===== config.mk =====
export PLATFORM = asap7
export DESIGN_NAME = ebuf_wptr_ctrl
export DESIGN_NICKNAME = d
export VERILOG_FILES = /design/src/rtl/ebuf_pkg.sv /design/src/rtl/gray_ptr_sync.sv /design/src/rtl/ebuf_wptr_ctrl.sv
export SDC_FILE = /design/constraint.sdc
export NUM_CORES = 1
export LEC_CHECK = 0
export ABC_CLOCK_PERIOD_IN_PS = 630
export BUFFER_PORTS_ARGS = -buffer_cell BUFx2_ASAP7_75t_R
export CORE_ASPECT_RATIO = 0.9
export CORE_MARGIN = 3
export CORE_UTILIZATION = 31
export CORNER = TC
export DETAILED_ROUTE_END_ITERATION = 10
export HOLD_SLACK_MARGIN = 5.0
export PLACE_DENSITY = 0.55
export SLEW_MARGIN = 20
export SYNTH_ARGS = -nofsm -noshare
export SYNTH_HDL_FRONTEND = slang
export SYNTH_SLANG_ARGS = --single-unit

===== constraint.sdc =====
# times in ps, capacitances in fF
create_clock -name rx_clk -period 630 [get_ports rx_clk]
set_input_delay 63 -clock rx_clk [delete_from_list [all_inputs] [get_ports rx_clk]]
set_output_delay 63 -clock rx_clk [all_outputs]
set_load 1 [all_outputs]

===== src/rtl/ebuf_pkg.sv =====
// ebuf_pkg: elastic-buffer state encoding and gray-code helpers shared by both pointer controllers.
package ebuf_pkg;
   typedef enum logic [1:0] {NORMAL, REMOVE, ADD} ebuf_state_e;
   // Helpers work at a fixed maximum width; callers zero-extend and truncate to their pointer width.
   localparam int GW = 16;
   function automatic logic [GW-1:0] bin2gray(input logic [GW-1:0] b);
      return b ^ (b >> 1);
   endfunction
   function automatic logic [GW-1:0] gray2bin(input logic [GW-1:0] g);
      logic [GW-1:0] b;
      b[GW-1] = g[GW-1];
      for (int i = GW - 2; i >= 0; i--) b[i] = b[i+1] ^ g[i];
      return b;
   endfunction
endpackage


===== src/rtl/gray_ptr_sync.sv =====
// gray_ptr_sync: multi-flop synchroniser for a gray-coded pointer crossing into this clock domain.
module gray_ptr_sync #(
   parameter int WIDTH  = 4,
   parameter int STAGES = 2
) (
   input  logic             rx_clk,
   input  logic             rx_rst,
   input  logic [WIDTH-1:0] i_gray,
   output logic [WIDTH-1:0] o_gray
);
   logic [WIDTH-1:0] r_sync [STAGES];
   always_ff @(posedge rx_clk) begin
      if (rx_rst) r_sync <= '{default: '0};
      else begin
         r_sync[0] <= i_gray;
         for (int i = 1; i < STAGES; i++) r_sync[i] <= r_sync[i-1];
      end
   end
   assign o_gray = r_sync[STAGES-1];
endmodule


===== src/rtl/ebuf_wptr_ctrl.sv =====
// ebuf_wptr_ctrl: RX elastic-buffer write pointer, fill level and SKP add/remove hysteresis control.
module ebuf_wptr_ctrl
   import ebuf_pkg::*;
#(
   parameter  int ADDR_WIDTH  = 3,
   parameter  int HI_THRESH   = 6,
   parameter  int LO_THRESH   = 2,
   parameter  int SYNC_STAGES = 2,
   localparam int PTR_WIDTH   = ADDR_WIDTH + 1
) (
   input  logic                  rx_clk,
   input  logic                  rx_rst,
   input  logic                  LTSSM_rst,
   input  logic                  write_en,
   input  logic                  is_skp,
   input  logic [PTR_WIDTH-1:0]  r_gray_rptr,
   output logic                  wr_commit,
   output logic [ADDR_WIDTH-1:0] waddr,
   output logic [PTR_WIDTH-1:0]  wptr,
   output logic [PTR_WIDTH-1:0]  gray_wptr,
   output logic [PTR_WIDTH-1:0]  fill_level,
   output logic                  full,
   output logic                  skp_rmv_rqst,
   output logic                  skp_add_rqst,
   output logic                  skp_dropped,
   output logic                  overflow
);
   localparam int DEPTH = 2 ** ADDR_WIDTH;
   localparam logic [PTR_WIDTH-1:0] W_DEPTH = PTR_WIDTH'(DEPTH);
   localparam logic [PTR_WIDTH-1:0] W_HI    = PTR_WIDTH'(HI_THRESH);
   localparam logic [PTR_WIDTH-1:0] W_LO    = PTR_WIDTH'(LO_THRESH);
   localparam logic [PTR_WIDTH-1:0] W_MID   = PTR_WIDTH'((HI_THRESH + LO_THRESH) / 2);

   if (!(LO_THRESH > 0 && LO_THRESH < HI_THRESH && HI_THRESH < DEPTH) || SYNC_STAGES < 2) begin : g_bad_params
      $error("ebuf_wptr_ctrl: illegal threshold or sync-stage parameters");
   end

   logic                 w_rst, w_drop, w_full;
   logic [PTR_WIDTH-1:0] w_gray_rptr_sync, w_rptr_bin, w_fill, w_wptr_next;
   logic [PTR_WIDTH-1:0] r_wptr, r_gray_wptr;
   logic                 r_skp_run, r_skp_dropped, r_overflow;
   ebuf_state_e          r_state;

   assign w_rst = rx_rst | LTSSM_rst;

   gray_ptr_sync #(.WIDTH(PTR_WIDTH), .STAGES(SYNC_STAGES)) u_rptr_sync (
      .rx_clk (rx_clk),
      .rx_rst (w_rst),
      .i_gray (r_gray_rptr),
      .o_gray (w_gray_rptr_sync)
   );

   assign w_rptr_bin  = PTR_WIDTH'(gray2bin(GW'(w_gray_rptr_sync)));
   assign w_fill      = r_wptr - w_rptr_bin;
   assign w_full      = w_fill == W_DEPTH;
   // At most one SKP is dropped per run of consecutive SKPs.
   assign w_drop      = write_en & is_skp & (r_state == REMOVE) & ~r_skp_run;
   assign wr_commit   = write_en & ~w_full & ~w_drop & ~w_rst;
   assign w_wptr_next = r_wptr + PTR_WIDTH'(wr_commit);

   always_ff @(posedge rx_clk) begin
      if (w_rst) begin
         r_wptr        <= '0;
         r_gray_wptr   <= '0;
         r_state       <= NORMAL;
         r_skp_run     <= 1'b0;
         r_skp_dropped <= 1'b0;
         r_overflow    <= 1'b0;
      end else begin
         r_wptr        <= w_wptr_next;
         r_gray_wptr   <= PTR_WIDTH'(bin2gray(GW'(w_wptr_next)));
         r_skp_dropped <= w_drop;
         r_overflow    <= r_overflow | (write_en & w_full & ~w_drop);
         if (write_en) r_skp_run <= is_skp;
         unique case (r_state)
            NORMAL:  r_state <= (w_fill > W_HI) ? REMOVE : (w_fill < W_LO) ? ADD : NORMAL;
            REMOVE:  r_state <= (w_fill <= W_MID) ? NORMAL : REMOVE;
            ADD:     r_state <= (w_fill >= W_MID) ? NORMAL : ADD;
            default: r_state <= NORMAL;
         endcase
      end
   end

   assign waddr        = r_wptr[ADDR_WIDTH-1:0];
   assign wptr         = r_wptr;
   assign gray_wptr    = r_gray_wptr;
   assign fill_level   = w_fill;
   assign full         = w_full;
   assign skp_rmv_rqst = r_state == REMOVE;
   assign skp_add_rqst = r_state == ADD;
   assign skp_dropped  = r_skp_dropped;
   assign overflow     = r_overflow;
endmodule


===== asap7_excerpts/config.mk =====
# Some lines of asap7/config.mk
# A value set with ?= is a default, which the design's own settings replace.
export DONT_USE_CELLS          = *x1p*_ASAP7* *xp*_ASAP7*
export DONT_USE_CELLS          += SDF* ICG*
export IO_PLACER_H             ?= M4
export IO_PLACER_V             ?= M5
export MIN_ROUTING_LAYER       ?= M2
export MIN_CLK_ROUTING_LAYER   ?= M4
export MAX_ROUTING_LAYER       ?= M7

===== asap7_excerpts/tech.lef =====
# Some lines of asap7/lef/asap7_tech_1x_201209.lef
LAYER M1
  TYPE ROUTING ;
  DIRECTION VERTICAL ;
  PITCH 0.036 ;
  WIDTH 0.018 ;
END M1
LAYER M2
  TYPE ROUTING ;
  DIRECTION HORIZONTAL ;
  WIDTH 0.018 ;
  PITCH 0.045 0.036 ;
END M2
LAYER M3
  TYPE ROUTING ;
  DIRECTION VERTICAL ;
  PITCH 0.036 ;
  WIDTH 0.018 ;
END M3
LAYER M4
  TYPE ROUTING ;
  DIRECTION HORIZONTAL ;
  PITCH 0.048 ;
  WIDTH 0.024 ;
END M4
LAYER M5
  TYPE ROUTING ;
  DIRECTION VERTICAL ;
  PITCH 0.048 ;
  WIDTH 0.024 ;
END M5
LAYER M6
  TYPE ROUTING ;
  DIRECTION HORIZONTAL ;
  PITCH 0.064 ;
  WIDTH 0.032 ;
END M6
LAYER M7
  TYPE ROUTING ;
  DIRECTION VERTICAL ;
  PITCH 0.064 ;
  WIDTH 0.032 ;
  TYPE ROUTING ;
  DIRECTION VERTICAL ;
END M7
# Some lines of asap7/lef/asap7sc7p5t_28_R_1x_220121a.lef
SITE asap7sc7p5t
  CLASS CORE ;
  SIZE 0.054 BY 0.270 ;
END asap7sc7p5t

===== asap7_excerpts/setRC.tcl =====
# Some lines of asap7/setRC.tcl
# kohm/um and fF/um, for estimates until the routed wires are extracted.
set_layer_rc -layer M2 -resistance 4.62311E-02 -capacitance 1.84542E-01
set_layer_rc -layer M3 -resistance 3.63251E-02 -capacitance 1.53955E-01
set_layer_rc -layer M4 -resistance 2.03083E-02 -capacitance 1.89434E-01
set_layer_rc -layer M5 -resistance 1.93005E-02 -capacitance 1.71593E-01
set_layer_rc -layer M6 -resistance 1.18619E-02 -capacitance 1.76146E-01
set_layer_rc -layer M7 -resistance 1.25311E-02 -capacitance 1.47030E-01
set_wire_rc -signal -resistance 3.23151E-02 -capacitance 1.73323E-01
set_wire_rc -clock -resistance 5.13971E-02 -capacitance 1.44549E-01

===== asap7_excerpts/cells.lib =====
/* Parts of the Liberty data used for synthesis and timing (excerpt, values as in the source).
   Cells: for some kinds of gate, the type with the most instances after synthesis of the first run.
   It also covers part of the worst setup path after synthesis of the first run. Delay tables are
   given for some arcs of that path, cut to the rows and columns near its slews and loads. Of an
   arc's conditions, only those that set its delay on the path are kept. Further tables are
   examples, with their first few index points only. All files have the units and conditions of the
   first. Everything else is left out. */
/* asap7/lib/NLDM/asap7sc7p5t_AO_RVT_TT_nldm_211120.lib.gz */
library (asap7sc7p5t_AO_RVT_TT_nldm_211120) {
  delay_model : table_lookup;
  capacitive_load_unit (1,ff);
  leakage_power_unit : "1pW";
  time_unit : "1ps";
  voltage_unit : "1V";
  nom_temperature : 25;
  nom_voltage : 0.7;
  operating_conditions (PVT_0P7V_25C) {
    process : 1;
    temperature : 25;
    voltage : 0.7;
  }
  lu_table_template (delay_template_7x7_x1) {
    variable_1 : input_net_transition;
    variable_2 : total_output_net_capacitance;
  }
  cell (AOI21x1_ASAP7_75t_R) {
    area : 0.11664;
    pin (Y) {
      direction : output;
      function : "(!A1 * !B) + (!A2 * !B)";
      timing () {
        related_pin : "B";
        timing_sense : negative_unate;
        timing_type : combinational;
        when : "(A1 * !A2)";
        cell_rise (delay_template_7x7_x1) {
          index_1 ("10, 20, 40");
          index_2 ("1.44, 2.88");
          values ( \
            "14.7002, 20.4118", \
            "17.9231, 23.5692", \
            "23.2923, 30.0869" \
          );
        }
      }
    }
    pin (A1) {
      direction : input;
      capacitance : 1.11252;
    }
    pin (A2) {
      direction : input;
      capacitance : 0.963289;
    }
    pin (B) {
      direction : input;
      capacitance : 1.13437;
    }
  }
}
/* asap7/lib/NLDM/asap7sc7p5t_INVBUF_RVT_TT_nldm_220122.lib.gz */
library (asap7sc7p5t_INVBUF_RVT_TT_nldm_211120) {
  cell (INVx1_ASAP7_75t_R) {
    area : 0.04374;
    leakage_power () {
      value : 51.1588;
    }
    pin (Y) {
      direction : output;
      function : "!A";
    }
    pin (A) {
      direction : input;
      capacitance : 0.619928;
    }
  }
}
/* asap7/lib/NLDM/asap7sc7p5t_SEQ_RVT_TT_nldm_220123.lib */
library (asap7sc7p5t_SEQ_RVT_TT_nldm_220123) {
  lu_table_template (delay_template_7x7) {
    variable_1 : input_net_transition;
    variable_2 : total_output_net_capacitance;
  }
  power_lut_template (passive_power_template_7x1) {
    variable_1 : input_transition_time;
  }
  cell (DFFHQNx1_ASAP7_75t_R) {
    area : 0.2916;
    leakage_power () {
      value : 229.737;
    }
    pin (QN) {
      direction : output;
      function : "IQN";
      timing () {
        related_pin : "CLK";
        timing_sense : non_unate;
        timing_type : rising_edge;
        cell_rise (delay_template_7x7) {
          index_1 ("5, 10, 20");
          index_2 ("1.44, 2.88, 5.76");
          values ( \
            "51.7585, 59.6949, 73.0025", \
            "53.4897, 61.4278, 74.7336", \
            "56.7494, 64.6866, 77.9935" \
          );
        }
      }
    }
    pin (CLK) {
      direction : input;
      capacitance : 0.474736;
      internal_power () {
        when : "(!D * !QN)";
        fall_power (passive_power_template_7x1) {
          index_1 ("5, 10, 20");
          values ( \
            "0.573837, 0.570405, 0.564506" \
          );
        }
      }
    }
    pin (D) {
      direction : input;
      capacitance : 0.558822;
    }
    ff (IQN,IQNN) {
      clocked_on : "CLK";
      next_state : "!D";
    }
  }
}
/* asap7/lib/NLDM/asap7sc7p5t_SIMPLE_RVT_TT_nldm_211120.lib.gz */
library (asap7sc7p5t_SIMPLE_RVT_TT_nldm_211120) {
  lu_table_template (delay_template_7x7_x1) {
    variable_1 : input_net_transition;
    variable_2 : total_output_net_capacitance;
  }
  power_lut_template (power_template_7x7_x1) {
    variable_1 : input_transition_time;
    variable_2 : total_output_net_capacitance;
  }
  cell (AND2x2_ASAP7_75t_R) {
    area : 0.08748;
    leakage_power () {
      value : 149.786;
    }
    pin (Y) {
      direction : output;
      function : "(A * B)";
    }
    pin (A) {
      direction : input;
      capacitance : 0.483326;
    }
    pin (B) {
      direction : input;
      capacitance : 0.526322;
    }
  }
  cell (NAND2x1_ASAP7_75t_R) {
    area : 0.08748;
    pin (Y) {
      direction : output;
      function : "(!A) + (!B)";
      timing () {
        related_pin : "B";
        timing_sense : negative_unate;
        timing_type : combinational;
        cell_fall (delay_template_7x7_x1) {
          index_1 ("10, 20, 40");
          index_2 ("0.72, 1.44, 2.88, 5.76");
          values ( \
            "8.14373, 10.2745, 14.4145, 22.6994", \
            "10.2158, 13.1088, 17.7457, 25.9856", \
            "12.9037, 16.8992, 23.1671, 32.7547" \
          );
        }
      }
    }
    pin (A) {
      direction : input;
      capacitance : 0.990183;
    }
    pin (B) {
      direction : input;
      capacitance : 0.990331;
    }
  }
  cell (NOR2x1_ASAP7_75t_R) {
    area : 0.08748;
    leakage_power () {
      value : 82.0628;
    }
    pin (Y) {
      direction : output;
      function : "(!A * !B)";
    }
    pin (A) {
      direction : input;
      capacitance : 1.00136;
    }
    pin (B) {
      direction : input;
      capacitance : 1.01718;
    }
  }
  cell (XNOR2x1_ASAP7_75t_R) {
    area : 0.17496;
    pin (Y) {
      direction : output;
      function : "(A * B) + (!A * !B)";
      timing () {
        related_pin : "A";
        timing_sense : positive_unate;
        timing_type : combinational;
        when : "B";
        cell_rise (delay_template_7x7_x1) {
          index_1 ("40, 80, 160");
          index_2 ("2.88, 5.76, 11.52");
          values ( \
            "34.5007, 40.7418, 52.4325", \
            "41.7571, 48.1008, 59.8694", \
            "51.7374, 58.2153, 69.983" \
          );
        }
      }
    }
    pin (A) {
      direction : input;
      capacitance : 1.51956;
    }
    pin (B) {
      direction : input;
      capacitance : 1.51635;
    }
  }
  cell (XNOR2x2_ASAP7_75t_R) {
    area : 0.16038;
    leakage_power () {
      value : 236.537;
    }
    pin (Y) {
      direction : output;
      function : "(A * B) + (!A * !B)";
      internal_power () {
        related_pin : "B";
        when : "!A";
        rise_power (power_template_7x7_x1) {
          index_1 ("5, 10, 20");
          index_2 ("1.44, 2.88, 5.76");
          values ( \
            "0.489691, 0.497529, 0.505231", \
            "0.485732, 0.493245, 0.500665", \
            "0.479902, 0.487415, 0.495257" \
          );
        }
      }
    }
    pin (A) {
      direction : input;
      capacitance : 0.972655;
    }
    pin (B) {
      direction : input;
      capacitance : 0.940348;
    }
  }
}

======== After elaboration in Yosys (flattened, before gate mapping) ========
Index checks and enable logic that the tools add are counted.
operators by class
  add/sub/neg operators ................... 2
  $lt $le $gt $ge ......................... 4
  equality and inequality tests ........... 3
  mux-type cells .......................... 5
  bitwise operators ....................... 18
  reductions and logical operators ........ 1
operators by type and width
  cell                                                            count
  bitwise AND 1 bit                                               8
  2-to-1 mux 2 bit                                                3
  case mux 2 bit (3 select lines)                                 1
  adder 4 x 1 -> 4 bit                                            1
  equality test 4 bit, second input constant                      1
  >= comparator 4 x 3 -> 1 bit, second input constant             1
  greater-than comparator 4 x 3 -> 1 bit, second input constant   1
  less-or-equal comparator 4 x 3 -> 1 bit, second input constant  1
  < comparator 4 x 2 -> 1 bit, second input constant              1
  inverter 1 bit                                                  4
  subtractor 4 bit                                                1
  XOR 4 x 3 -> 4 bit                                              1
  XOR 1 bit                                                       3
  equality test 2 x 1 -> 1 bit, second input constant             1
  equality test 2 bit, second input constant                      1
  logical NOT 2 bit                                               1
  bitwise OR 1 bit                                                2
  2-to-1 mux 1 bit                                                1
word-level totals
  flip-flop bits (word level) ............. 21
  bits of input ports ..................... 9
  output and inout port bits .............. 21

======== Longest topological paths before layout ========
Gate-level depths: netlist of the first run.
  depth in word-level cells ............... 11
  mapped depth ............................ 12
  mapped depth without buffers ............ 12

======== Hierarchy ========
A second synthesis of the first run with hierarchy kept.
unflattened totals
  cells, all modules ...................... 121
  area, all modules ....................... 15.455 µm²
by module, submodules not included
  module          instances  cells an instance  area an instance (µm²)  sequential area each (µm²)
  ebuf_wptr_ctrl  1          96                 11.635                  3.499
  gray_ptr_sync   1          25                 3.820                   2.333

======== Worst setup path after synthesis of the first run ========
No wires, ideal clock.
  path type ............................... register to output
  start point ............................. reg u_rptr_sync.r_sync, in the netlist u_rptr_sync.o_gray[3]
  end point ............................... out wr_commit
  arrival time ............................ 358.8 ps
  slack ................................... 208.2 ps
  cell stages (with the launch flop) ...... 11
  buffers on the path ..................... 0
  path through ............................ DFFHQNx1 XNOR2x1 XNOR2x2 XNOR2x2 NAND2x1 FAx1 XNOR2x2 XNOR2x2 AOI21x1 OAI21x1 AND2x2
on the way
  cells in the longest elaborated chain, start to end .. 9
RTL lines
  item                               RTL line              text
  start, declared                    gray_ptr_sync.sv:11   logic [WIDTH-1:0] r_sync [STAGES];
  XOR 1 bit *                        ebuf_pkg.sv:12        for (int i = GW - 2; i >= 0; i--) b[i] = b[i+1] ^ g[i];
  XOR 1 bit (2 in series)            ebuf_pkg.sv:12
  subtractor 4 bit *                 ebuf_wptr_ctrl.sv:54  assign w_fill = r_wptr - w_rptr_bin;
  named net fill_level[2]            ebuf_wptr_ctrl.sv:21  output logic [PTR_WIDTH-1:0] fill_level,
  equality test 4 bit *              ebuf_wptr_ctrl.sv:55  assign w_full = w_fill == W_DEPTH;
  inverter 1 bit *                   ebuf_wptr_ctrl.sv:58  assign wr_commit = write_en & ~w_full & ~w_drop & ~w_rst;
  bitwise AND 1 bit * (3 in series)  ebuf_wptr_ctrl.sv:58
  end, declared                      ebuf_wptr_ctrl.sv:17  output logic wr_commit,
Mark *: on every way through the listed nets, which the timed path passes. The rest lies on a longest branch.

======== Worst setup path after layout of the first run ========
  start point ............................. reg u_rptr_sync.r_sync, in the netlist u_rptr_sync.o_gray[3]
  end point ............................... out wr_commit
on the way
  cells in the longest elaborated chain, start to end .. 9
RTL lines
  item                               RTL line
  XOR 1 bit (3 in series)            ebuf_pkg.sv:12
  subtractor 4 bit *                 ebuf_wptr_ctrl.sv:54
  equality test 4 bit *              ebuf_wptr_ctrl.sv:55
  inverter 1 bit *                   ebuf_wptr_ctrl.sv:58
  bitwise AND 1 bit * (3 in series)  ebuf_wptr_ctrl.sv:58
Every way passes the cells marked *; elsewhere a longest branch is shown, timed or not.

======== Use of the excerpt's cells after synthesis of the first run ========
instances and area
  cell type                      count  total area (µm²)
  DFFHQNx1                       20     5.832
  INVx1                          16     0.700
  AND2x2                         10     0.875
  NOR2x1                         8      0.700
  XNOR2x2                        7      1.123
  NAND2x1                        3      0.262
  XNOR2x1                        1      0.175
  AOI21x1                        1      0.117
  types not in the excerpt (25)  61     6.444
  all cells                      127    16.228

======== Slew, load and delay along the worst setup path after synthesis of the first run ========
No wires, ideal clock.
launch
  path type ............................... register to output
  launch clock arrival .................... 0.0 ps
arc by arc
  cell type  arc        edge in and out  slew at the input (ps)  load capacitance (fF)  arc delay (ps)  output arrival (ps)
  DFFHQNx1   CLK -> QN  rise -> rise     0.0                     3.27                   59.7            59.7
  XNOR2x1    A -> Y     rise -> rise     40.3                    3.00                   34.8            94.6
  XNOR2x2    B -> Y     rise -> fall     38.2                    3.49                   46.7            141.3
  XNOR2x2    B -> Y     fall -> rise     18.8                    0.99                   31.3            172.6
  NAND2x1    B -> Y     rise -> fall     11.3                    1.49                   10.8            183.4
  FAx1       CI -> CON  fall -> rise     13.4                    0.94                   22.9            206.3
  XNOR2x2    B -> Y     rise -> fall     41.2                    0.84                   40.8            247.1
  XNOR2x2    B -> Y     fall -> fall     10.0                    3.27                   31.8            278.9
  AOI21x1    B -> Y     fall -> rise     18.2                    1.67                   18.2            297.2
  OAI21x1    B -> Y     rise -> fall     23.2                    5.81                   28.8            325.9
  AND2x2     A -> Y     fall -> fall     41.9                    1.57                   32.8            358.8
end of the path
  arrival time ............................ 358.8 ps
  required time ........................... 567.0 ps
  slack ................................... 208.2 ps

==> out/qor.csv, run 1 <==
stage,metric,value,unit
cells_and_area,antenna_cells,0,
timing,rsz0062_at_grt,no,
placed_design,port_buffers,29,
clock_network,post_cts_resized,0,
timing,final_max_slew_viol_count,0,
cells_and_area,nFillCells,246,
clock_network,clk_pin_slew,34,ps
yosys,yosysUniqueCellTypes,33,
yosys,netlist_area,16.2,µm²
routing,postRouteAntennaNets,0,
timing,finalSetupViolations,0,
worst_setup_path,critPathRequiredTime,567,ps
hold_path,min_path_type,in2reg,
global_route,grt_pass1_wl,527,µm
worst_setup_path,arrival,450,ps
cells_and_area,syn2layout_area_growth,17.6,%
worst_setup_path,crit_type,reg2out,
cells_and_area,fin_area,19.1,µm²
timing,fin_tns_setup,0,ps
cells_and_area,nNetsFinal,161,
timing,skew,3.64,ps
placed_design,dp_slack,172,ps
clock_network,postCtsSetupBuffers,0,
timing,final_hold_viol_count,0,
flow_run,cap_violations,0,
global_route,track_usage,2.42,%
power,power.density,3680,mW/mm²
yosys,synth_fp_nets,137,
yosys,yosysWarnings,1,
routing,vias,1114,
cells_and_area,multi_input_area,8.68,µm²
power,peakVddDrop,728,µV
yosys,synth-seq-cells,20,
die,die_x,13.6,µm
routing,avgViaCountPerCell,5.65,
die,die_h,12.9,µm
worst_setup_path,crit_fanout,7,
timing,fmax,1950,MHz
clock_network,tritoncts,done,
die,std_cell_rows,24,
routing,dr_wl_m3,167,µm
yosys,synthCells,127,
routing,wl_m2,112,µm
worst_setup_path,path_delay_family,XOR/XNOR gates,
placed_design,placed_area,18.9,µm²
placed_design,dpl.hpwl,287,µm
cells_and_area,layout_commonest_cell,BUFx2,
cells_and_area,final_cell_mix,"BUFx2 (32), DFFHQNx1 (20), INVx1 (16)",
worst_setup_path,startpoint_type,register,
routing,wl_per_cell,1.73,µm
clock_network,cts.sinks,20,
worst_setup_path,cp_num_buf_inv,1,
timing,layout_min_cycle_time,513,ps
worst_setup_path,max_stage_delay,71,ps
yosys,synth_area_per_cell,0.128,µm²
routing,drtIter0Drc,7,
power,leakage,17.7,nW
cells_and_area,drive_above_1_share,43.0,%
timing,worst_slew_margin_rel,66.6,%
clock_network,clockRootBuffer,BUFx2,
timing,fin_ws,117,ps
worst_setup_path,crit_chain,XNOR2x1 -> XNOR2x2 -> XNOR2x2 -> NAND2x1 -> FAx1 -> XNOR2x2 -> XNOR2x2 -> AOI21x1 -> OAI21x1 -> AND2x2 -> BUFx2,
cells_and_area,seq_area,5.83,µm²
global_route,grt_max_degree,17,
placed_design,gp_congestion,0.491,
worst_setup_path,critPathSlowestCell,DFFHQNx1,
power,p_total,70.3,µW
timing,whs,30.2,ps
die,die_area,175,µm²
worst_setup_path,end_kind,output pin,
routing,drt_pass1_iterations,4,
worst_setup_path,crit_top_cell,XNOR2x2,
routing,drc,0,
die,start_util,33.1,%
die,ios,30,
run_status,outcome,finished clean,
routing,wl_m4,36,µm
clock_network,insertion_delay,47,ps
die,fp.coreArea,49.0,µm²
clock_network,cts_hold_buf,0,
clock_network,cts_made_buffers,3,
clock_network,htreeDepth,1,
routing,wl,341,µm
yosys,ys_seq_area_share,35.9,%
timing,worstMarginPinSlew,107,ps
global_route,grt_pass1_vias,1090,
global_route,grt_overflow,0,
timing,finalCritPeriodShare,81.4,%
clock_network,clockBufferDepth,2,
[power by group]
part	internal (mW)	total [mW]	switching [mW]
sequential	0.0386	0.0397	0.00108
combinational	0.00698	0.0141	0.00706
clock	0.00500	0.0165	0.0115
total	0.0506	0.0703	0.0197
[per-layer routing]
metal	GRT usage, %	share of wire (%)	vias to the layer above
M3	4.67	49	57
M5	1.27	7.0	0
M2	4.14	33	577
M4	1.81	11	22
M6	0	0	0
M7	0	0	-
M1	-	-	458
[worst register-to-register path: stages (launching register included)]
cell and delay [ps]:
DFFHQNx1 71, XNOR2x1 36, XNOR2x2 40, XNOR2x2 39, NAND2x1 14, FAx1 24, XNOR2x2 35, XNOR2x2 40
AOI21x1 19, OAI21x1 31, INVx4 20, OA211x2 30, AO21x2 16
[through the flow]
stage               instances  utilization (%)
floorplan                 127                -
global placement          194             38.5
detailed placement        194             38.5
CTS                       197             39.0
global route              197             39.0
finish                    197             39.0
[Yosys cell counts]
cell type / count / share of area [%]
BUFx2: 6 / 2.7
FAx1: 1 / 1.3
OR4x1: 4 / 2.5
AOI221x1: 1 / 1.3
XNOR2x1: 1 / 1.1
INVx4: 1 / 0.54
AND2x4: 1 / 0.90
AO21x2: 1 / 0.63
XOR2x2: 1 / 0.99
BUFx3: 2 / 1.1
BUFx6f: 1 / 0.90
BUFx4f: 1 / 0.72
XNOR2x2: 7 / 6.9
OR3x1: 7 / 3.8
AO211x2: 1 / 1.4
DFFHQNx1: 20 / 36
AND5x1: 1 / 0.72
NOR2x1: 8 / 4.3
NAND2x1: 3 / 1.6
INVx1: 16 / 4.3
AND4x1: 1 / 0.63
INVx2: 1 / 0.36
AO32x1: 2 / 1.4
OAI21x1: 4 / 2.9
AND2x2: 10 / 5.4
OA211x2: 5 / 3.6
OA21x2: 2 / 1.3
AOI211x1: 1 / 1.1
NAND3x1: 1 / 0.99
AND3x1: 6 / 3.2
AOI21x1: 1 / 0.72
OR2x2: 2 / 1.1
AO21x1: 7 / 3.8
[cell families after synthesis]
group,count (synthesis),synth area share (%)
xor gates and xnor gates,9,8.98
and+or+nand+nor,44,25.2
AOI/OAI and AO/OA,25,18.1
buffers and inverters,28,10.6
adders and majority gates,1,1.26
DFF,20,35.9
[area by class of cell]
| class | count | area share (%) |
|---|---|---|
| timing repair buffer | 29 | 11.1 |
| inverter | 18 | 4.43 |
| sequential | 20 | 30.6 |
| multi-input combinational | 79 | 45.5 |
| tap | 48 | 7.33 |
| clock buffer | 3 | 1.15 |
[sequential cells by signal (all words and copies together) (netlist names)]
signal              count
overflow                1
u_rptr_sync.r_sync      4
skp_dropped             1
r_state                 2
wptr                    4
u_rptr_sync.o_gray      4
r_skp_run               1
gray_wptr               3
[path summary, 6_finish.rpt]
check	endpoint	startpoint	slack, ps	cells past startpoint
setup / recovery	wr_commit	u_rptr_sync.o_gray[3]	117	11
hold / removal	u_rptr_sync.r_sync[5]	r_gray_rptr[1]	30	2
setup reg to reg	wptr[0]	u_rptr_sync.o_gray[3]	206	12
hold reg to reg	u_rptr_sync.o_gray[1]	u_rptr_sync.r_sync[5]	48	1
Power figures use the tool's default switching activity.
==> inputs of run 2 (changes only) <==
--- a/config.mk
+++ b/config.mk
@@ -5,7 +5,7 @@
 export SDC_FILE = /design/constraint.sdc
 export NUM_CORES = 1
 export LEC_CHECK = 0
-export ABC_CLOCK_PERIOD_IN_PS = 630
+export ABC_CLOCK_PERIOD_IN_PS = 500
 export BUFFER_PORTS_ARGS = -buffer_cell BUFx2_ASAP7_75t_R
 export CORE_ASPECT_RATIO = 0.9
 export CORE_MARGIN = 3
==> constraint.sdc (replaced) <==
# times in ps, capacitances in fF
create_clock -name rx_clk -period 500 [get_ports rx_clk]
set_input_delay 50 -clock rx_clk [delete_from_list [all_inputs] [get_ports rx_clk]]
set_output_delay 50 -clock rx_clk [all_outputs]
set_load 1 [all_outputs]
==> run 2 against run 1 <==
Effect of this change:
- via count rose by 5.6%
- critical path type unchanged
- register-to-register slack got worse by 120 ps
- critical path depth stayed put
- count of clock-buffer cells in the layout is the same
- sequential power is 26% higher
- die area unchanged
- final cell count up 2.5%
- combinational power up 31%
- utilization increased by 0.89 points
==> out/qor.csv, run 2 (same netlist as run 1, synthesis figures left out) <==
stage,metric,value,unit,change
global_route,use_m3,4.90,%,+0.22 points
cells_and_area,layout.cells.non_filler,202,,+2.5%
power,clockPowerShare,23.3,%,-0.2 points
flow_run,cap_violations,0,,unchanged
worst_setup_path,startpoint_type,register,,
timing,finalSetupViolations,0,,unchanged
clock_network,insertion_delay,47,ps,about the same
power,pwr-share-comb,20.7,%,+0.7 points
routing,avgViaCountPerCell,5.82,,+3.0%
clock_network,post_cts_resized,0,,unchanged
power,p_total,89.1,µW,+27%
power,peakVddDrop,1190,µV,+64%
die,die_x,13.6,µm,unchanged
run_status,outcome,finished clean,,
global_route,grt_use_m4,1.88,%,+0.069 points
placed_design,gp_congestion,0.493,,+0.26%
placed_design,dpl.hpwl,293,µm,+2.2%
global_route,grt_use_m2,4.26,%,+0.12 points
timing,fmax,2070,MHz,
worst_setup_path,cp_num_buf_inv,1,,unchanged
power,p_seq_share,56.0,%,-0.4 points
worst_setup_path,crit_chain,XNOR2x1 -> XNOR2x2 -> XNOR2x2 -> NAND2x1 -> FAx1 -> XNOR2x2 -> XNOR2x2 -> AOI21x1 -> OAI21x1 -> AND2x2 -> BUFx2,,
cells_and_area,nFillCells,256,,+4.1%
routing,drt_pass1_iterations,2,,-2
worst_setup_path,end_kind,output pin,,
timing,skew,4.06,ps,+0.421 ps
routing,drtIter0Drc,10,,+3
worst_setup_path,crit_fanout,5,,-2
power,p_int,64.2,µW,+27%
worst_setup_path,r2r_cells,12,,unchanged
routing,drc,0,,unchanged
clock_network,tritoncts,done,,
clock_network,clockRootBuffer,BUFx2,,
worst_setup_path,critPathRequiredTime,450,ps,-117 ps
global_route,track_usage,2.49,%,+0.071 points
timing,worst_slew_margin_rel,65.6,%,-0.99 points
routing,wl,357,µm,+4.7%
die,start_util,33.1,%,unchanged
placed_design,dp_cells,195,,+0.52%
cells_and_area,antenna_cells,0,,unchanged
timing,final_hold_viol_count,0,,unchanged
clock_network,cts.sinks,20,,unchanged
routing,vias,1176,,+5.6%
die,std_cell_rows,24,,unchanged
clock_network,clockBufferDepth,2,,unchanged
worst_setup_path,path_depth,11,,unchanged
placed_design,port_buffers,29,,unchanged
timing,final_max_slew_viol_count,0,,unchanged
power,power.density,4560,mW/mm²,+24%
worst_setup_path,arrival,434,ps,-16 ps
clock_network,htreeDepth,1,,unchanged
hold_path,hold_depth,2,,unchanged
worst_setup_path,max_stage_delay,67,ps,-4 ps
cells_and_area,syn2layout_area_growth,20.3,%,
power,swShare,27.9,%,-0.13 points
timing,rsz0062_at_grt,no,,
clock_network,clk_pin_slew,33,ps,about the same
clock_network,cts_made_buffers,3,,unchanged
power,leakage,18.6,nW,+5.3%
die,ios,30,,unchanged
cells_and_area,nNetsFinal,166,,+3.1%
cells_and_area,drive_above_1_share,44.8,%,+1.9 points
global_route,gr-max-usage-layer,M3,,
die,die_h,12.9,µm,unchanged
global_route,grt_pass1_wl,545,µm,+3.4%
worst_setup_path,crit_top_cell,XNOR2x2,,
timing,worstMarginPinSlew,110,ps,+3.18 ps
cells_and_area,layout_commonest_cell,BUFx2,,
cells_and_area,final_cell_mix,"BUFx2 (32), DFFHQNx1 (20), INVx1 (16)",,
routing,wl_per_cell,1.77,µm,+2.1%
timing,finalCritPeriodShare,96.8,%,
timing,fin_tns_setup,0,ps,unchanged
global_route,grt_overflow,0,,unchanged
hold_path,min_path_type,in2reg,,
die,fp.coreArea,49.0,µm²,unchanged
power,switching_power,24.9,µW,+26%
global_route,grt_max_degree,17,,unchanged
die,die_area,175,µm²,unchanged
worst_setup_path,path_delay_family,XOR/XNOR gates,,
routing,postRouteAntennaNets,0,,unchanged
timing,layout_min_cycle_time,484,ps,
global_route,grt_pass1_vias,1095,,+0.46%
worst_setup_path,critPathSlowestCell,DFFHQNx1,,
clock_network,cts_hold_buf,0,,unchanged
worst_setup_path,crit_type,reg2out,,
[run 2: changes by cell type in the layout (fill, tap and decap cells not counted), sizes merged]
cell and delta:
BUF +5
[run 2: area by class of cell]
class                      instances  area [µm²]  share of cell area (%)
multi-input combinational         79        8.68                    44.4
clock buffer                       3       0.219                    1.12
tap                               48        1.40                    7.17
sequential                        20        5.83                    29.9
timing repair buffer              34        2.55                    13.1
inverter                          18       0.846                    4.33
[run 2: repair_timing]
action,CTS,global route
endpoints found under the setup margin,1,2
endpoints found under the hold margin,0,0
pin swaps,0,2
setup buffers,1,3
[run 2: power groups by stage]
stage | Sequential (mW) | Combinational, mW | Clock, mW
floorplan | 0.0515 | 0.0142 | 0
global placement | 0.0520 | 0.0180 | 0
detailed placement | 0.0520 | 0.0182 | 0
CTS | 0.0499 | 0.0183 | 0.0215
global route | 0.0499 | 0.0196 | 0.0229
finish | 0.0499 | 0.0185 | 0.0207
[run 2: path summary, 6_finish.rpt]
kind	from	end	slack [ps]
setup reg to reg	u_rptr_sync.o_gray[2]	wptr[2]	85
setup / recovery	u_rptr_sync.o_gray[2]	wr_commit	16
hold / removal	r_gray_rptr[2]	u_rptr_sync.r_sync[6]	18
hold reg to reg	u_rptr_sync.r_sync[6]	u_rptr_sync.o_gray[2]	49
[run 2: metal layers]
| metal | wire length (µm) | vias to the layer above | share of wire, % |
|---|---|---|---|
| M1 | - | 468 | - |
| M2 | 116 | 612 | 32 |
| M3 | 174 | 66 | 49 |
| M4 | 40 | 28 | 11 |
| M5 | 26 | 2 | 7.3 |
| M6 | 0 | 0 | 0 |
| M7 | 0 | - | 0 |
[run 2: metrics by stage]
step | cell area, µm² | setup slack [ps] | util [%] | hold WS (ps)
2_1_floorplan | 16.2 | 91.2 | - | 48.2
3_3_place_gp | 19.0 | 60.9 | 38.7 | 49.0
3_5_place_dp | 19.0 | 55.6 | 38.7 | 49.7
4_1_cts | 19.3 | 2.34 | 39.3 | 15.9
5_1_grt | 19.5 | 0.384 | 39.9 | 13.2
6_report | 19.5 | 15.8 | 39.9 | 17.8
==> inputs of run 3 (changes only) <==
--- a/config.mk
+++ b/config.mk
@@ -13,7 +13,7 @@
 export CORNER = TC
 export DETAILED_ROUTE_END_ITERATION = 10
 export HOLD_SLACK_MARGIN = 5.0
-export PLACE_DENSITY = 0.55
+export PLACE_DENSITY = 0.53
 export SLEW_MARGIN = 20
 export SYNTH_ARGS = -nofsm -noshare
 export SYNTH_HDL_FRONTEND = slang
==> run 3 against run 2 <==
Effect of this change:
- global-route usage hardly changed
- via count is 2.0% lower
- utilization is 0.18 points higher
- flip-flop and latch count stayed put
- hold slack better by 0.64 ps
- critical endpoint unchanged
- largest power group unchanged
==> out/qor.csv, run 3 (same netlist as run 1, synthesis figures left out) <==
stage,metric,value,unit,change
run_status,outcome,finished clean,,
timing,whs,18.4,ps,+0.636 ps
worst_setup_path,cp_num_buf_inv,1,,unchanged
die,ios,30,,unchanged
clock_network,insertion_delay,47,ps,about the same
hold_path,min_path_type,in2reg,,
cells_and_area,layout_commonest_cell,BUFx2,,
cells_and_area,antenna_cells,0,,unchanged
global_route,grt_use_m4,1.77,%,-0.11 points
clock_network,htreeDepth,1,,unchanged
timing,worstMarginPinSlew,107,ps,-3.37 ps
placed_design,placed_area,19.0,µm²,unchanged
die,start_util,33.1,%,unchanged
cells_and_area,drive_above_1_share,45.2,%,+0.36 points
power,power.density,4530,mW/mm²,-0.64%
routing,drtIter0Drc,35,,+25
worst_setup_path,crit_chain,XNOR2x1 -> XNOR2x2 -> XNOR2x2 -> NAND2x1 -> FAx1 -> XNOR2x2 -> XNOR2x2 -> AOI21x1 -> OAI21x1 -> AND2x2 -> BUFx2,,
placed_design,port_buffers,29,,unchanged
worst_setup_path,max_stage_delay,64,ps,-3 ps
clock_network,tritoncts,done,,
clock_network,cts_made_buffers,3,,unchanged
clock_network,clockBufferDepth,2,,unchanged
worst_setup_path,crit_type,reg2out,,
cells_and_area,fin_area,19.6,µm²,+0.45%
clock_network,post_cts_resized,0,,unchanged
timing,finalCritPeriodShare,96.2,%,-0.61 points
placed_design,dp_slack,54.7,ps,-0.968 ps
routing,wl,352,µm,-1.4%
worst_setup_path,arrival,431,ps,-3 ps
clock_network,cts.sinks,20,,unchanged
die,die_x,13.6,µm,unchanged
timing,fmax,2080,MHz,+0.63%
clock_network,clk_pin_slew,32,ps,about the same
global_route,track_usage,2.47,%,-0.020 points
routing,drc,0,,unchanged
global_route,grt_pass1_wl,536,µm,-1.7%
timing,worst_slew_margin_rel,66.7,%,+1.1 points
worst_setup_path,path_delay_family,XOR/XNOR gates,,
clock_network,clockRootBuffer,BUFx2,,
routing,postRouteAntennaNets,0,,unchanged
timing,skew,4.10,ps,+0.0412 ps
global_route,grt_overflow,0,,unchanged
worst_setup_path,critPathRequiredTime,450,ps,about the same
routing,wl_per_cell,1.73,µm,-1.9%
global_route,grt_use_m2,4.16,%,-0.10 points
placed_design,dpl.hpwl,292,µm,-0.31%
worst_setup_path,end_kind,output pin,,
die,die_h,12.9,µm,unchanged
timing,final_hold_viol_count,0,,unchanged
die,die_area,175,µm²,unchanged
worst_setup_path,startpoint_type,register,,
timing,fin_ws,18.8,ps,+3.04 ps
timing,rsz0062_at_grt,no,,
routing,avgViaCountPerCell,5.67,,-2.5%
timing,fin_tns_setup,0,ps,unchanged
flow_run,cap_violations,0,,unchanged
routing,vias,1152,,-2.0%
routing,drt_pass1_iterations,2,,unchanged
worst_setup_path,crit_top_cell,XNOR2x2,,
die,fp.coreArea,49.0,µm²,unchanged
timing,finalSetupViolations,0,,unchanged
timing,layout_min_cycle_time,481,ps,-3.04 ps
cells_and_area,nNetsFinal,167,,+0.60%
worst_setup_path,critPathSlowestCell,DFFHQNx1,,
global_route,use_m3,5.24,%,+0.34 points
global_route,grt_max_degree,17,,unchanged
global_route,gr-max-usage-layer,M3,,
timing,final_max_slew_viol_count,0,,unchanged
cells_and_area,final_cell_mix,"BUFx2 (32), DFFHQNx1 (20), INVx1 (16)",,
die,std_cell_rows,24,,unchanged
global_route,grt_pass1_vias,1076,,-1.7%
power,p_total,88.9,µW,-0.19%
placed_design,gp_congestion,0.484,,-1.8%
cells_and_area,syn2layout_area_growth,20.8,%,
clock_network,cts_hold_buf,0,,unchanged
worst_setup_path,crit_fanout,5,,unchanged
power,leakage,18.8,nW,+0.95%
power,peakVddDrop,942,µV,-21%
[run 3: cell types whose count changed in the layout (fill, tap and decap cells not counted)]
| cell | previous run | this run |
|---|---|---|
| BUFx3 | 5 | 6 |
[run 3: per-stage QoR]
step,utilization (%),instances
final,40.0,203
after global routing,40.0,203
after CTS,39.3,199
after detailed placement,38.7,195
after global placement,38.7,195
after floorplan,-,127
[run 3: what timing repair did]
item | CTS | global route
pin swaps | 0 | 4
setup endpoints to repair | 1 | 2
setup buffers | 1 | 4
[run 3: metal layers]
layer  vias to the layer above  wire, µm
M1                         470         -
M2                         610       116
M3                          46       185
M4                          24        31
M5                           2        19
M6                           0         0
M7                           -         0
[run 3: report_power, final]
part / total, mW / switching, mW / leakage (nW) / internal, mW
combinational: 0.0186 / 0.00920 / 14.2 / 0.00942
sequential: 0.0499 / 0.00125 / 4.42 / 0.0486
clock: 0.0204 / 0.0141 / 0.205 / 0.00629
total: 0.0889 / 0.0246 / 18.8 / 0.0643
[run 3: layout make-up]
cell class | instances | area, µm²
fill | 240 | 29.4
multi-input combinational | 79 | 8.68
sequential | 20 | 5.83
timing repair buffer | 35 | 2.64
tap | 48 | 1.40
inverter | 18 | 0.846
clock buffer | 3 | 0.219
[run 3: path summary, 6_finish.rpt]
path                                            start                    end  slack (ps)  cells after the start
worst max-delay path            u_rptr_sync.o_gray[3]              wr_commit          19                     11
worst min-delay path                   r_gray_rptr[3]  u_rptr_sync.r_sync[7]          18                      2
worst max register to register  u_rptr_sync.o_gray[2]                wptr[2]          88                     12
worst min register to register  u_rptr_sync.r_sync[7]  u_rptr_sync.o_gray[3]          48                      1
[run 3: worst register-to-register path: cells and delay by family (launching register included)]
kind | cells | stage delay [ps]
fa+ha+maj | 1 | 30
simple gates | 2 | 38
buf+inv | 1 | 31
compound gates | 3 | 56
flops | 1 | 65
xor+xnor | 5 | 183
